### config.mk
export PLATFORM = asap7
export DESIGN_NAME = operand_fetch_flat
export DESIGN_NICKNAME = d
export VERILOG_FILES = /design/src/rtl/operand_fetch_if.sv /design/src/rtl/operand_fetch.sv /design/src/flat_wrapper.sv
export SDC_FILE = /design/constraint.sdc
export NUM_CORES = 2
export LEC_CHECK = 0
export BUFFER_PORTS_ARGS = -buffer_cell BUFx2_ASAP7_75t_R
export CAP_MARGIN = 20
export CORE_UTILIZATION = 62
export CORNER = WC
export CTS_CLUSTER_SIZE = 28
export DETAILED_ROUTE_END_ITERATION = 7
export MAX_ROUTING_LAYER = M5
export PLACE_DENSITY = 0.81
export SYNTH_ARGS = -nofsm -noshare
export SYNTH_HDL_FRONTEND = slang
export SYNTH_SLANG_ARGS = --single-unit
### constraint.sdc
# times in ps, capacitances in fF
create_clock -name clk -period 1800 [get_ports clk]
set_input_delay 360 -clock clk [delete_from_list [all_inputs] [get_ports clk]]
set_output_delay 360 -clock clk [all_outputs]
set_load 2 [all_outputs]
### src/rtl/operand_fetch_if.sv
// Handshake, writeback and issue bundle for the operand fetch stage.
// The stage is the slave; the upstream/downstream driver is the master.
interface operand_fetch_if;
  logic        in_valid;
  logic        in_ready;
  logic [31:0] in_instr;
  logic        wb_en;
  logic [4:0]  wb_addr;
  logic [31:0] wb_data;
  logic        out_valid;
  logic        out_ready;
  logic [31:0] out_instr;
  logic [31:0] out_regA;
  logic [31:0] out_regB;
  logic [4:0]  out_dest;
  logic        out_wen;

  modport master (
    output in_valid, in_instr,
    output wb_en, wb_addr, wb_data,
    output out_ready,
    input  in_ready, out_valid,
    input  out_instr, out_regA, out_regB,
    input  out_dest, out_wen
  );

  modport slave (
    input  in_valid, in_instr,
    input  wb_en, wb_addr, wb_data,
    input  out_ready,
    output in_ready, out_valid,
    output out_instr, out_regA, out_regB,
    output out_dest, out_wen
  );
endinterface

### src/rtl/operand_fetch.sv
// MIPS operand fetch / issue stage: register file, scoreboard,
// hazard stall and registered operand hand-off to the ALU.
module operand_fetch (
  input logic          clk,
  input logic          rst_n,
  operand_fetch_if.slave io
);

  logic [31:0] rf [32];
  logic [31:0] pending;
  logic [31:0] pend_eff;
  logic [31:0] wb_mask;

  logic [5:0]  op;
  logic [4:0]  rs;
  logic [4:0]  rt;
  logic [4:0]  rd;

  logic        is_imm;
  logic        is_brs;
  logic        wr_rd;
  logic        wr_rt;
  logic        chk_rt;
  logic [4:0]  dest;
  logic        wen;
  logic        hazard;
  logic        accept;
  logic [31:0] rd_a;
  logic [31:0] rd_b;
  logic [31:0] rw_instr;

  assign op = io.in_instr[31:26];
  assign rs = io.in_instr[25:21];
  assign rt = io.in_instr[20:16];
  assign rd = io.in_instr[15:11];

  always_comb begin
    is_imm = 1'b0;
    case (op)
      6'b001000, 6'b001001, 6'b001100,
      6'b001101, 6'b001010, 6'b001011,
      6'b001110, 6'b100011: is_imm = 1'b1;
      default:              is_imm = 1'b0;
    endcase
    is_brs = (op == 6'b000100) ||
             (op == 6'b000101) ||
             (op == 6'b101011);
  end

  always_comb begin
    wr_rd  = 1'b0;
    wr_rt  = 1'b0;
    chk_rt = 1'b0;
    unique case (1'b1)
      (op == 6'b000000): begin
        wr_rd  = 1'b1;
        chk_rt = 1'b1;
      end
      is_imm: wr_rt  = 1'b1;
      is_brs: chk_rt = 1'b1;
      default: ;
    endcase
  end

  always_comb begin
    dest = 5'd0;
    if (wr_rd)
      dest = rd;
    else if (wr_rt)
      dest = rt;
    wen = (wr_rd || wr_rt) && (dest != 5'd0);
  end

  // Same-cycle writeback clears its pending bit before hazard check
  always_comb begin
    wb_mask = 32'd0;
    if (io.wb_en && io.wb_addr != 5'd0)
      wb_mask = 32'd1 << io.wb_addr;
    pend_eff = pending & ~wb_mask;
  end

  always_comb begin
    hazard = pend_eff[rs] ||
             (chk_rt && pend_eff[rt]) ||
             (wen && pend_eff[dest]);
  end

  assign io.in_ready = !hazard &&
                       (!io.out_valid || io.out_ready);
  assign accept = io.in_valid && io.in_ready;

  always_comb begin
    rd_a = rf[rs];
    if (rs == 5'd0)
      rd_a = 32'd0;
    else if (io.wb_en && io.wb_addr == rs)
      rd_a = io.wb_data;
    rd_b = rf[rt];
    if (rt == 5'd0)
      rd_b = 32'd0;
    else if (io.wb_en && io.wb_addr == rt)
      rd_b = io.wb_data;
  end

  always_comb begin
    rw_instr = io.in_instr;
    rw_instr[25:21] = 5'd0;
    rw_instr[20:16] = 5'd1;
  end

  always_ff @(posedge clk or negedge rst_n) begin
    if (!rst_n) begin
      for (int i = 0; i < 32; i++)
        rf[i] <= 32'd0;
    end else if (io.wb_en && io.wb_addr != 5'd0) begin
      rf[io.wb_addr] <= io.wb_data;
    end
  end

  always_ff @(posedge clk or negedge rst_n) begin
    if (!rst_n) begin
      pending <= 32'd0;
    end else if (accept && wen) begin
      pending <= pend_eff | (32'd1 << dest);
    end else begin
      pending <= pend_eff;
    end
  end

  always_ff @(posedge clk or negedge rst_n) begin
    if (!rst_n) begin
      io.out_valid <= 1'b0;
      io.out_instr <= 32'd0;
      io.out_regA  <= 32'd0;
      io.out_regB  <= 32'd0;
      io.out_dest  <= 5'd0;
      io.out_wen   <= 1'b0;
    end else if (accept) begin
      io.out_valid <= 1'b1;
      io.out_instr <= rw_instr;
      io.out_regA  <= rd_a;
      io.out_regB  <= rd_b;
      io.out_dest  <= dest;
      io.out_wen   <= wen;
    end else if (io.out_ready) begin
      io.out_valid <= 1'b0;
    end
  end

endmodule
### src/flat_wrapper.sv
// flat-port wrapper written by rule: the top's interface ports become plain ports
module operand_fetch_flat 
  (clk, rst_n, io_in_valid, io_in_instr, io_wb_en, io_wb_addr, io_wb_data, io_out_ready, io_in_ready, io_out_valid, io_out_instr, io_out_regA, io_out_regB, io_out_dest, io_out_wen);
  operand_fetch_if io_i ();
  input logic clk;
  input logic rst_n;
  input wire logic [$bits(io_i.in_valid)-1:0] io_in_valid;
  input wire logic [$bits(io_i.in_instr)-1:0] io_in_instr;
  input wire logic [$bits(io_i.wb_en)-1:0] io_wb_en;
  input wire logic [$bits(io_i.wb_addr)-1:0] io_wb_addr;
  input wire logic [$bits(io_i.wb_data)-1:0] io_wb_data;
  input wire logic [$bits(io_i.out_ready)-1:0] io_out_ready;
  output wire logic [$bits(io_i.in_ready)-1:0] io_in_ready;
  output wire logic [$bits(io_i.out_valid)-1:0] io_out_valid;
  output wire logic [$bits(io_i.out_instr)-1:0] io_out_instr;
  output wire logic [$bits(io_i.out_regA)-1:0] io_out_regA;
  output wire logic [$bits(io_i.out_regB)-1:0] io_out_regB;
  output wire logic [$bits(io_i.out_dest)-1:0] io_out_dest;
  output wire logic [$bits(io_i.out_wen)-1:0] io_out_wen;
  assign io_i.in_valid = io_in_valid;
  assign io_i.in_instr = io_in_instr;
  assign io_i.wb_en = io_wb_en;
  assign io_i.wb_addr = io_wb_addr;
  assign io_i.wb_data = io_wb_data;
  assign io_i.out_ready = io_out_ready;
  assign io_in_ready = io_i.in_ready;
  assign io_out_valid = io_i.out_valid;
  assign io_out_instr = io_i.out_instr;
  assign io_out_regA = io_i.out_regA;
  assign io_out_regB = io_i.out_regB;
  assign io_out_dest = io_i.out_dest;
  assign io_out_wen = io_i.out_wen;
  operand_fetch u_core (.clk(clk), .rst_n(rst_n), .io(io_i));
endmodule
==> impl_metrics.csv <==
group,metric,value,unit
die,die-height,43.0,um
synthesis,synthAdderAreaFrac,0,%
grt,grtUsageTotal,26.4,%
die,start_util,62.4,%
sta,finalSetupTns,0,ps
pwr,power.leakage,9.92,uW
status,violations,"slew limit",
clock_network,clock_latency,156,ps
worst_setup_path,cp_data_arrival_time,1164,ps
finish,drive_gt1_share,23.8,%
worst_setup_path,crit_fanout,30,
synthesis,netlist_top_cells_area,"DFFASRHQNx1 (41%), OA211x2 (11%), AO21x1 (9.9%), NAND2x1 (8.0%), BUFx2 (5.8%)",
placed_design,post-dp-hpwl,20200,um
route,drc_errors,0,
die,dieWidth,43.0,um
synthesis,synth-xor-area-share,0.0769,%
route,via_per_inst,9.33,
placed_design,port_buffers,168,
synthesis,ys_seq_area_share,40.6,%
sta,relSlewSlack,-4.24,%
clock_network,cts_root_buf,"BUFx8",
sta,drv_slew,57,
clock_network,cts_sinks,1117,
sta,finalCritPeriodShare,84.6,%
sta,holdWs,87.1,ps
clock_network,path_clk_slew,22,ps
synthesis,synthFlopType,"DFFASRHQNx1",
clock_network,post_cts_resized,0,
synthesis,synth_compound_area_share,25.8,%
synthesis,synth_top_cell_by_area,"DFFASRHQNx1",
worst_setup_path,worst-path-buf-inv,4,
run,cap_violations,0,
route,drt_pass1_iterations,6,
min_path,worstHoldPathType,"flop to flop",
pwr,fin_total_pwr,1780,uW
worst_setup_path,slowest_stage,"AND5x1",
synthesis,syn_area_per_cell,0.128,um2
synthesis,yosys_warnings,1,
finish,final_util,65.5,%
worst_setup_path,endpoint_kind,"primary output",
clock_network,cts_tree,"done",
finish,antennaDiodeCount,0,
placed_design,gp_congestion,0.785,
synthesis,synth_commonest_cells,"AO21x1 (1184), DFFASRHQNx1 (1117), OA211x2 (971)",
clock_network,post-cts-setup-buffers,0,
synthesis,synthDistinctLibCells,43,
die,coreArea,0.00167,mm2
sta,fmax,656,MHz
sta,worstMarginPinSlew,334,ps
clock_network,cts_buffers,66,
sta,rsz0062_at_grt,"false",
route,ant_nets,0,
synthesis,ys_ff_latch,1117,
route,drt-initial-drc-count,3404,
worst_setup_path,worstPathRequired,1440,ps
worst_setup_path,cpLargestDelayFamily,"simple AND/OR/NAND/NOR gates",
worst_setup_path,critPathMostFrequentCell,"BUFx2",
synthesis,synth_most_common_cell,"AO21x1",
worst_setup_path,crit_type,"input pin to primary output",
sta,clock_skew,15.7,ps
worst_setup_path,cp_cell_sequence,"BUFx2 > INVx2 > BUFx2 > AND5x1 > OR4x1 > NAND3x1 > AO31x2 > OA211x2 > OR4x1 > NOR3x1 > BUFx2",
synthesis,synth_area,0.00104,mm2
synthesis,synthArstFlopShare,100,%
grt,grt_max_degree,93,
sta,setup_viol,0,
synthesis,netlist_instances,8153,
sta,finalCriticalPeriod,1524,ps
grt,grt_pass1_vias,71829,
die,io_pins,178,
synthesis,synth_top_area_share,40.6,%
route,wl_per_cell,3.49,um
synthesis,synth_comb_area_leader,"compound AO/OA/AOI/OAI gates",
worst_setup_path,startpoint_type,"input pin",
clock_network,cts_hold_buf,0,
sta,hold_viol,0,
route,routed-via-count,86327,
route,drt-total-wl,32300,um
status,status,"finished with violations",
die,num_rows,151,
grt,grt_overflow_total,0,
synthesis,synth_simple_gate_area_share,24.3,%
finish,layout.nets,8898,
pwr,pwr_density_cell,1620,mW/mm2
pwr,peakVddDrop,0.000894,V
die,dieArea,0.00185,mm2
finish,area_delta_synth_final,4.97,%
clock_network,ctsLongestPathBuffers,3,
clock_network,cts_max_level,3,
grt,grt_first_pass_wirelength,46100,um
worst_setup_path,cpPeakStageDelay,182,ps
==> final timing paths <==
kind | from | to | slack [ps] | cells past startpoint
worst min register to register | u_core.io.out_instr[16] | u_core.io.out_instr[16] | 87 | 1
worst max-delay path | io_wb_addr[0] | io_in_ready | 276 | 11
min in group asynchronous | rst_n | u_core.rf[801] | 221 | 1
worst min-delay path | u_core.io.out_instr[16] | u_core.io.out_instr[16] | 87 | 1
worst max register to register | u_core.pending[21] | u_core.io.out_regB[23] | 978 | 11
max in group asynchronous | rst_n | u_core.rf[336] | 1045 | 4
==> cells by family after synthesis <==
family                    count (synthesis)
DFF                                    1117
and+or+nand+nor                        2855
AOI/OAI and AO/OA                      2598
buffers and inverters                  1576
other                                     2
xor gates and xnor gates                  5
==> where the power goes <==
| part | switching (uW) | internal, uW | total, uW |
|---|---|---|---|
| Clock | 210 | 231 | 441 |
| Sequential | 101 | 655 | 759 |
| Combinational | 281 | 288 | 575 |
| Total | 592 | 1170 | 1780 |
==> layout make-up <==
class	instances	area, um2
Sequential cell	1117	423
Clock inverter	16	1.43
Tap cell	378	11.0
Inverter	704	31.2
Multi-Input combinational cell	5458	523
Timing Repair Buffer	351	30.0
Clock buffer	101	25.3
Fill cell	8604	576
Tie cell	1126	49.3
==> flip-flops by register name (all words and copies together) (netlist names) <==
| signal | count |
|---|---|
| u_core.rf | 992 |
| u_core.io.out_regA | 32 |
| u_core.io.out_regB | 32 |
| u_core.pending | 31 |
| u_core.io.out_instr | 23 |
| u_core.io.out_dest | 5 |
| u_core.io.out_valid | 1 |
| u_core.io.out_wen | 1 |
==> per-layer routing <==
metal  track usage, %  vias to the layer above  wire (um)
M1                  -                    28146          -
M6                  -                        0          0
M4               9.09                      861       7970
M5               2.54                        0        715
M7                  -                        -          0
M2               48.3                    46022       8600
M3               40.0                    11298      15000
==> cells in the final DEF (no fill, tap or decap), types with 19 or more instances in the layout <==
| cell type | netlist | layout |
|---|---|---|
| OR2x2 | 23 | 23 |
| TIEHIx1 | 1 | 1117 |
| OA21x2 | 204 | 204 |
| BUFx3 | 22 | 37 |
| INVx1 | 704 | 693 |
| AND3x1 | 272 | 272 |
| OR4x1 | 27 | 27 |
| AND2x2 | 423 | 423 |
| OR3x1 | 499 | 499 |
| NAND2x1 | 954 | 954 |
| BUFx5 | 0 | 56 |
| BUFx8 | 0 | 27 |
| OAI21x1 | 64 | 64 |
| AND4x1 | 128 | 128 |
| AO21x1 | 1184 | 1184 |
| AO221x1 | 68 | 68 |
| NOR2x1 | 498 | 498 |
| AO32x1 | 61 | 61 |
| OA211x2 | 971 | 971 |
| DFFASRHQNx1 | 1117 | 1117 |
| AOI21x1 | 19 | 19 |
| BUFx16f | 0 | 60 |
| BUFx2 | 831 | 253 |
==> metrics by stage <==
stage / setup WS [ps] / instance area, um2 / cells
global placement: 329 / 1070 / 9134
detailed placement: 317 / 1070 / 9134
finish: 276 / 1090 / 9251
floorplan: 523 / 1090 / 9277
global route: 277 / 1090 / 9251
CTS: 313 / 1090 / 9251
Note: power is estimated with default switching activity, not from simulation.
